===== src/rtl/cpu_pkg.sv =====
// Shared CPU types and constants for the fetch stage.
// Defining FETCH_PREFETCH_EN deepens the fetch buffer to two entries.
package cpu_pkg;

    localparam int unsigned SIZE = 32;

`ifdef FETCH_PREFETCH_EN
    localparam int unsigned FETCH_DEPTH = 2;
`else
    localparam int unsigned FETCH_DEPTH = 1;
`endif

    localparam int unsigned FETCH_CNT_W = $clog2(FETCH_DEPTH) + 1;
    localparam int unsigned FETCH_PTR_W = (FETCH_DEPTH > 1) ? $clog2(FETCH_DEPTH) : 1;

    typedef enum logic [1:0] {
        IDLE,
        REQ,
        STALL
    } fetch_state_e;

endpackage


===== src/rtl/fetch_unit_if.sv =====
// Fetch stage bundle: PC control, memory read port and decode handshake.
interface fetch_unit_if #(
    parameter int unsigned SIZE = 32
);
    logic [SIZE-1:0] pc;
    logic            pc_oe_a;
    logic            pc_post_inc;
    logic            mem_rd;
    logic            mem_ack;
    logic [SIZE-1:0] mem_data;
    logic [SIZE-1:0] instr;
    logic [SIZE-1:0] instr_addr;
    logic            instr_valid;
    logic            instr_ready;
    logic            flush;
    logic            stop;

    modport master (
        input  pc, mem_ack, mem_data, instr_ready, flush, stop,
        output pc_oe_a, pc_post_inc, mem_rd, instr, instr_addr, instr_valid
    );

    modport slave (
        output pc, mem_ack, mem_data, instr_ready, flush, stop,
        input  pc_oe_a, pc_post_inc, mem_rd, instr, instr_addr, instr_valid
    );
endinterface


===== src/rtl/fetch_buf.sv =====
// Synchronous FIFO of {instr, addr} entries sized by FETCH_DEPTH.
// With a single entry the pointers collapse to constant zero.
module fetch_buf
    import cpu_pkg::*;
(
    input  logic                   clk,
    input  logic                   rst,
    input  logic                   clear,
    input  logic                   push,
    input  logic                   pop,
    input  logic [SIZE-1:0]        push_data,
    input  logic [SIZE-1:0]        push_addr,
    output logic [FETCH_CNT_W-1:0] count,
    output logic                   valid,
    output logic [SIZE-1:0]        head_data,
    output logic [SIZE-1:0]        head_addr
);

    logic [SIZE-1:0]        data_q [FETCH_DEPTH];
    logic [SIZE-1:0]        addr_q [FETCH_DEPTH];
    logic [FETCH_CNT_W-1:0] count_q;
    logic [FETCH_PTR_W-1:0] wr_idx;
    logic [FETCH_PTR_W-1:0] rd_idx;

    if (FETCH_DEPTH > 1) begin : g_ptr
        logic [FETCH_PTR_W-1:0] wr_q;
        logic [FETCH_PTR_W-1:0] rd_q;

        always_ff @(posedge clk) begin
            if (rst || clear) begin
                wr_q <= '0;
                rd_q <= '0;
            end else begin
                if (push) wr_q <= (wr_q == FETCH_PTR_W'(FETCH_DEPTH - 1)) ? '0 : wr_q + 1'b1;
                if (pop)  rd_q <= (rd_q == FETCH_PTR_W'(FETCH_DEPTH - 1)) ? '0 : rd_q + 1'b1;
            end
        end

        assign wr_idx = wr_q;
        assign rd_idx = rd_q;
    end else begin : g_no_ptr
        assign wr_idx = '0;
        assign rd_idx = '0;
    end

    always_ff @(posedge clk) begin
        if (rst) begin
            count_q <= '0;
            data_q  <= '{default: '0};
            addr_q  <= '{default: '0};
        end else if (clear) begin
            count_q <= '0;
        end else begin
            if (push) begin
                data_q[wr_idx] <= push_data;
                addr_q[wr_idx] <= push_addr;
            end
            count_q <= count_q + FETCH_CNT_W'(push) - FETCH_CNT_W'(pop);
        end
    end

    assign count     = count_q;
    assign valid     = (count_q != '0);
    assign head_data = data_q[rd_idx];
    assign head_addr = addr_q[rd_idx];

endmodule


===== src/rtl/fetch_unit.sv =====
// Instruction fetch stage: issues PC-addressed reads, buffers returned words for decode.
// FETCH_PREFETCH_EN selects a two-entry buffer for back-to-back fetch.
module fetch_unit
    import cpu_pkg::*;
(
    input  logic         clk,
    input  logic         rst,
    fetch_unit_if.master bus
);

    fetch_state_e           state_q, state_d;
    logic                   req;
    logic                   push;
    logic                   pop;
    logic [FETCH_CNT_W-1:0] count;
    logic [FETCH_CNT_W-1:0] count_post;

    assign pop        = bus.instr_valid && bus.instr_ready;
    assign count_post = count + FETCH_CNT_W'(push) - FETCH_CNT_W'(pop);

    always_ff @(posedge clk) begin
        if (rst) state_q <= IDLE;
        else     state_q <= state_d;
    end

    always_comb begin
        state_d = state_q;
        if (bus.flush) begin
            state_d = IDLE;
        end else begin
            unique case (state_q)
                IDLE: state_d = bus.stop ? IDLE : REQ;
                // An outstanding read is held until ack; stop only applies afterwards.
                REQ: begin
                    if (bus.mem_ack) begin
                        if (count_post == FETCH_CNT_W'(FETCH_DEPTH)) state_d = STALL;
                        else if (bus.stop)                           state_d = IDLE;
                        else                                         state_d = REQ;
                    end
                end
                STALL: begin
                    if (count_post < FETCH_CNT_W'(FETCH_DEPTH)) state_d = bus.stop ? IDLE : REQ;
                end
                default: state_d = IDLE;
            endcase
        end
    end

    // Flush suppresses post_inc so the PC load in that cycle is not disturbed.
    always_comb begin
        req             = (state_q == REQ) && !bus.flush;
        bus.mem_rd      = req;
        bus.pc_oe_a     = req;
        push            = req && bus.mem_ack && !rst;
        bus.pc_post_inc = push;
    end

    fetch_buf u_buf (
        .clk       (clk),
        .rst       (rst),
        .clear     (bus.flush),
        .push      (push),
        .pop       (pop),
        .push_data (bus.mem_data),
        .push_addr (bus.pc),
        .count     (count),
        .valid     (bus.instr_valid),
        .head_data (bus.instr),
        .head_addr (bus.instr_addr)
    );

endmodule


===== src/flat_wrapper.sv =====
// flat-port wrapper written by rule: the top's interface ports become plain ports
module fetch_unit_flat import cpu_pkg::*;
  (clk, rst, bus_pc, bus_mem_ack, bus_mem_data, bus_instr_ready, bus_flush, bus_stop, bus_pc_oe_a, bus_pc_post_inc, bus_mem_rd, bus_instr, bus_instr_addr, bus_instr_valid);
  fetch_unit_if #(.SIZE(32)) bus_i ();
  input  logic clk;
  input  logic rst;
  input wire logic [$bits(bus_i.pc)-1:0] bus_pc;
  input wire logic [$bits(bus_i.mem_ack)-1:0] bus_mem_ack;
  input wire logic [$bits(bus_i.mem_data)-1:0] bus_mem_data;
  input wire logic [$bits(bus_i.instr_ready)-1:0] bus_instr_ready;
  input wire logic [$bits(bus_i.flush)-1:0] bus_flush;
  input wire logic [$bits(bus_i.stop)-1:0] bus_stop;
  output wire logic [$bits(bus_i.pc_oe_a)-1:0] bus_pc_oe_a;
  output wire logic [$bits(bus_i.pc_post_inc)-1:0] bus_pc_post_inc;
  output wire logic [$bits(bus_i.mem_rd)-1:0] bus_mem_rd;
  output wire logic [$bits(bus_i.instr)-1:0] bus_instr;
  output wire logic [$bits(bus_i.instr_addr)-1:0] bus_instr_addr;
  output wire logic [$bits(bus_i.instr_valid)-1:0] bus_instr_valid;
  assign bus_i.pc = bus_pc;
  assign bus_i.mem_ack = bus_mem_ack;
  assign bus_i.mem_data = bus_mem_data;
  assign bus_i.instr_ready = bus_instr_ready;
  assign bus_i.flush = bus_flush;
  assign bus_i.stop = bus_stop;
  assign bus_pc_oe_a = bus_i.pc_oe_a;
  assign bus_pc_post_inc = bus_i.pc_post_inc;
  assign bus_mem_rd = bus_i.mem_rd;
  assign bus_instr = bus_i.instr;
  assign bus_instr_addr = bus_i.instr_addr;
  assign bus_instr_valid = bus_i.instr_valid;
  fetch_unit u_core (.clk(clk), .rst(rst), .bus(bus_i));
endmodule

===== config.mk =====
export PLATFORM = asap7
export DESIGN_NAME = fetch_unit_flat
export DESIGN_NICKNAME = d
export VERILOG_FILES = /design/src/rtl/cpu_pkg.sv /design/src/rtl/fetch_unit_if.sv /design/src/rtl/fetch_buf.sv /design/src/rtl/fetch_unit.sv /design/src/flat_wrapper.sv
export SDC_FILE = /design/constraint.sdc
export NUM_CORES = 1
export LEC_CHECK = 0
export ABC_AREA = 0
export BUFFER_PORTS_ARGS = -buffer_cell BUFx2_ASAP7_75t_R
export CORE_AREA = 0.8 0.8 13.9 14.1
export CORNER = BC
export CTS_CLUSTER_DIAMETER = 10
export DETAILED_ROUTE_END_ITERATION = 10
export DIE_AREA = 0 0 14.7 14.9
export PLACE_DENSITY = 0.59
export SETUP_SLACK_MARGIN = 30.0
export SLEW_MARGIN = 20
export SYNTH_ARGS = -nofsm -noshare
export SYNTH_HDL_FRONTEND = slang
export SYNTH_SLANG_ARGS = --single-unit

===== constraint.sdc =====
# times in ps, capacitances in fF
create_clock -name clk -period 405 [get_ports clk]
set_input_delay 60.75 -clock clk [delete_from_list [all_inputs] [get_ports clk]]
set_output_delay 60.75 -clock clk [all_outputs]
set_load 5 [all_outputs]

==> run_results.csv <==
group,metric,value,unit
power_and_ir_drop,ir_worst_vdd,2.24,mV
synth,netlist_top_cells_area,"DFFHQNx1 42%, AND5x1 16%, NOR2x1 12%",
sta,maxSlewViolCount,0,
sta,rsz0062_at_grt,"false",
synth,syn-num-nets,459,
critical_path,cp.arrival,221,ps
critical_path,crit_family,"flip-flops",
synth,synth_area,46.8,um2
sta,fin_setup_tns,0,ps
detailed_routing,viasPerCell,6.59,
die,io_pins,138,
critical_path,crit_type,"reg -> out",
global_routing,grt_util_all_layers,0.0648,
detailed_routing,first_iter_violations,149,
job,maxCapViolations,0,
critical_path,cpMaxStageDelayCell,"DFFHQNx1",
sta,fin_crit,282,ps
clocking,insertion_delay,47,ps
finish,antennaDiodeCount,0,
synth,synth-simple-area-share,0.304,
die,fp.dieH,14.9,um
sta,fmaxAchievable,3550,MHz
synth,ys_seq_elements,67,
clocking,cts_tree,"built",
synth,syn_avg_cell_area,0.120,um2
finish,layout-drive-gt1-share,0.368,
die,dieArea,219,um2
synth,synth_fa_ha_area_frac,0,
finish,seqCellArea,19.5,um2
detailed_routing,wl_per_cell,1.92,um
sta,min_period_over_period,0.696,
detailed_routing,dr.pass1.iters,4,
detailed_routing,drc,0,
clocking,cts_setup_buffers,0,
sta,worstMarginPinSlew,144,ps
clocking,clkTransAtPathRegs,18,ps
worst_hold_path,hp-class,"in -> reg",
finish,fin_nets,570,
critical_path,cp_num_buf_inv,3,
power_and_ir_drop,power,0.000536,W
critical_path,setup.worst_path.end_class,"output pin",
sta,finalHoldViolCount,0,
clocking,postCtsHoldBufs,0,
placement,dpl.hpwl,739,um
global_routing,grt_pass1_vias,4015,
synth,synth_cells,389,
global_routing,grt_pass1_wl,1830,um
global_routing,grt_max_degree,68,
outcome,outcome,"finished, final reports clean",
critical_path,crit_path_start_kind,"flip-flop",
placement,gp_congestion,0.534,
synth,synth_comb_area_leader,"simple AND/OR/NAND/NOR gates",
critical_path,max_stage_delay,84,ps
detailed_routing,ant_nets,0,
critical_path,path_cells,"INVx2, OR5x1, INVx1, BUFx2",
synth,synthDominantAreaCellType,"DFFHQNx1",
finish,area_growth,25.7,%
synth,synth-seq-area-share,0.418,
die,die_w,14.7,um
clocking,cts_sinks,67,
synth,synth_cell_type_count,19,
critical_path,cp_max_fo,22,
clocking,cts-root-buf,"BUFx4",
finish,fillerInstances,873,
synth,yosysWarnings,1,
sta,setup_viol_count_final,0,
detailed_routing,vias,3976,
sta,fin_skew,2.67,ps
power_and_ir_drop,p_per_area,9100,nW/um2
sta,slew_headroom,0.551,
power_and_ir_drop,p_leak,36.4,nW
synth,synth_compound_area_frac,0.135,
clocking,cts_resized,0,
die,initial_core_util,0.271,
finish,multi_input_area,20.5,um2
synth,yosys.area_share.xor_xnor,0,
critical_path,critPathRequiredTime,344,ps
clocking,clk_path_buf_depth,2,
placement,port_buffers,137,
detailed_routing,wl,1160,um
synth,synth_top_cell_area_share,0.418,
global_routing,grt_overflow,0,
sta,hold_slack,36.6,ps
clocking,cts_buffers,9,
die,design.core.area,173,um2
die,rows,49,
clocking,h-tree-depth,3,
Yosys cell counts:
| cell type | instances |
|---|---|
| AND5x1 | 65 |
| BUFx2 | 32 |
| BUFx3 | 6 |
| OR3x1 | 1 |
| INVx1 | 70 |
| AND3x1 | 3 |
| OR2x2 | 2 |
| DFFHQNx1 | 67 |
| AO21x1 | 45 |
| OA21x2 | 2 |
| BUFx6f | 5 |
| AO21x2 | 20 |
| OR5x1 | 1 |
| NOR2x2 | 1 |
| NOR2x1 | 65 |
| AOI21x1 | 1 |
| AND2x2 | 1 |
| INVx2 | 1 |
| AND4x1 | 1 |
report_power, final:
| part | leakage, nW | switching [W] | internal (W) |
|---|---|---|---|
| sequential | 11.0 | 0.00000301 | 0.000254 |
| clock | 1.83 | 0.0000999 | 0.000125 |
| combinational | 23.5 | 0.0000326 | 0.0000216 |
| total | 36.4 | 0.000135 | 0.000400 |
layout make-up:
| cell class | count | area share |
|---|---|---|
| Clock buffer | 12 | 0.0310 |
| Clock inverter | 4 | 0.00545 |
| Sequential cell | 67 | 0.332 |
| Inverter | 71 | 0.0530 |
| Tap cell | 98 | 0.0486 |
| Timing Repair Buffer | 143 | 0.181 |
| Multi-Input combinational cell | 208 | 0.349 |
worst register-to-register path, stage delays in order, from the launching register on:
cell,delay (ps)
DFFHQNx1,84
INVx2,23
OR5x1,39
BUFx6f,28
AO21x2,49
flip-flops by register name, summed over array words and instances (netlist names):
signal	flops
u_core.u_buf.count	1
u_core.u_buf.addr_q	32
u_core.u_buf.data_q	32
u_core.state_q	2
layer usage:
layer / GRT usage / wire length [um]
M7: 0 / 0
M6: 0 / 0
M5: 0.0252 / 52
M4: 0.0330 / 149
M3: 0.121 / 511
M2: 0.139 / 441
layout by cell type, fill, tap and decap left out, drive strengths merged:
cell type  count
BUF          155
AO21          65
INV           75
DFFHQN        67
AND2           1
AND4           1
NOR2          66
OR5            1
OR2            2
OR3            1
AND5          65
OA21           2
AND3           3
AOI21          1
kinds of logic (layout without fill, tap and decap cells):
| group | after synthesis | in the layout |
|---|---|---|
| AO/OA/AOI/OAI | 68 | 68 |
| buffers and inverters | 114 | 230 |
| flip-flops | 67 | 67 |
| AND/OR/NAND/NOR | 140 | 140 |
metrics by stage:
stage / utilization / instances / cell area [um2] / setup slack (ps)
CTS: 0.340 / 603 / 58.8 / 121
global route: 0.340 / 603 / 58.8 / 111
global placement: 0.328 / 587 / 56.7 / 144
detailed placement: 0.328 / 587 / 56.7 / 145
finish: 0.340 / 603 / 58.8 / 123
floorplan: - / 389 / 46.8 / 194
path summary, 6_finish.rpt:
path | from | depth (start not counted) | to | slack (ps)
min reg2reg | u_core.u_buf.data_q[11] | 2 | u_core.u_buf.data_q[11] | 51
min | bus_mem_data[7] | 3 | u_core.u_buf.data_q[7] | 37
max reg2reg | u_core.state_q[1] | 4 | u_core.u_buf.addr_q[1] | 180
max | u_core.state_q[1] | 4 | bus_pc_post_inc | 123
No activity file was read; power rests on OpenSTA's default activity.
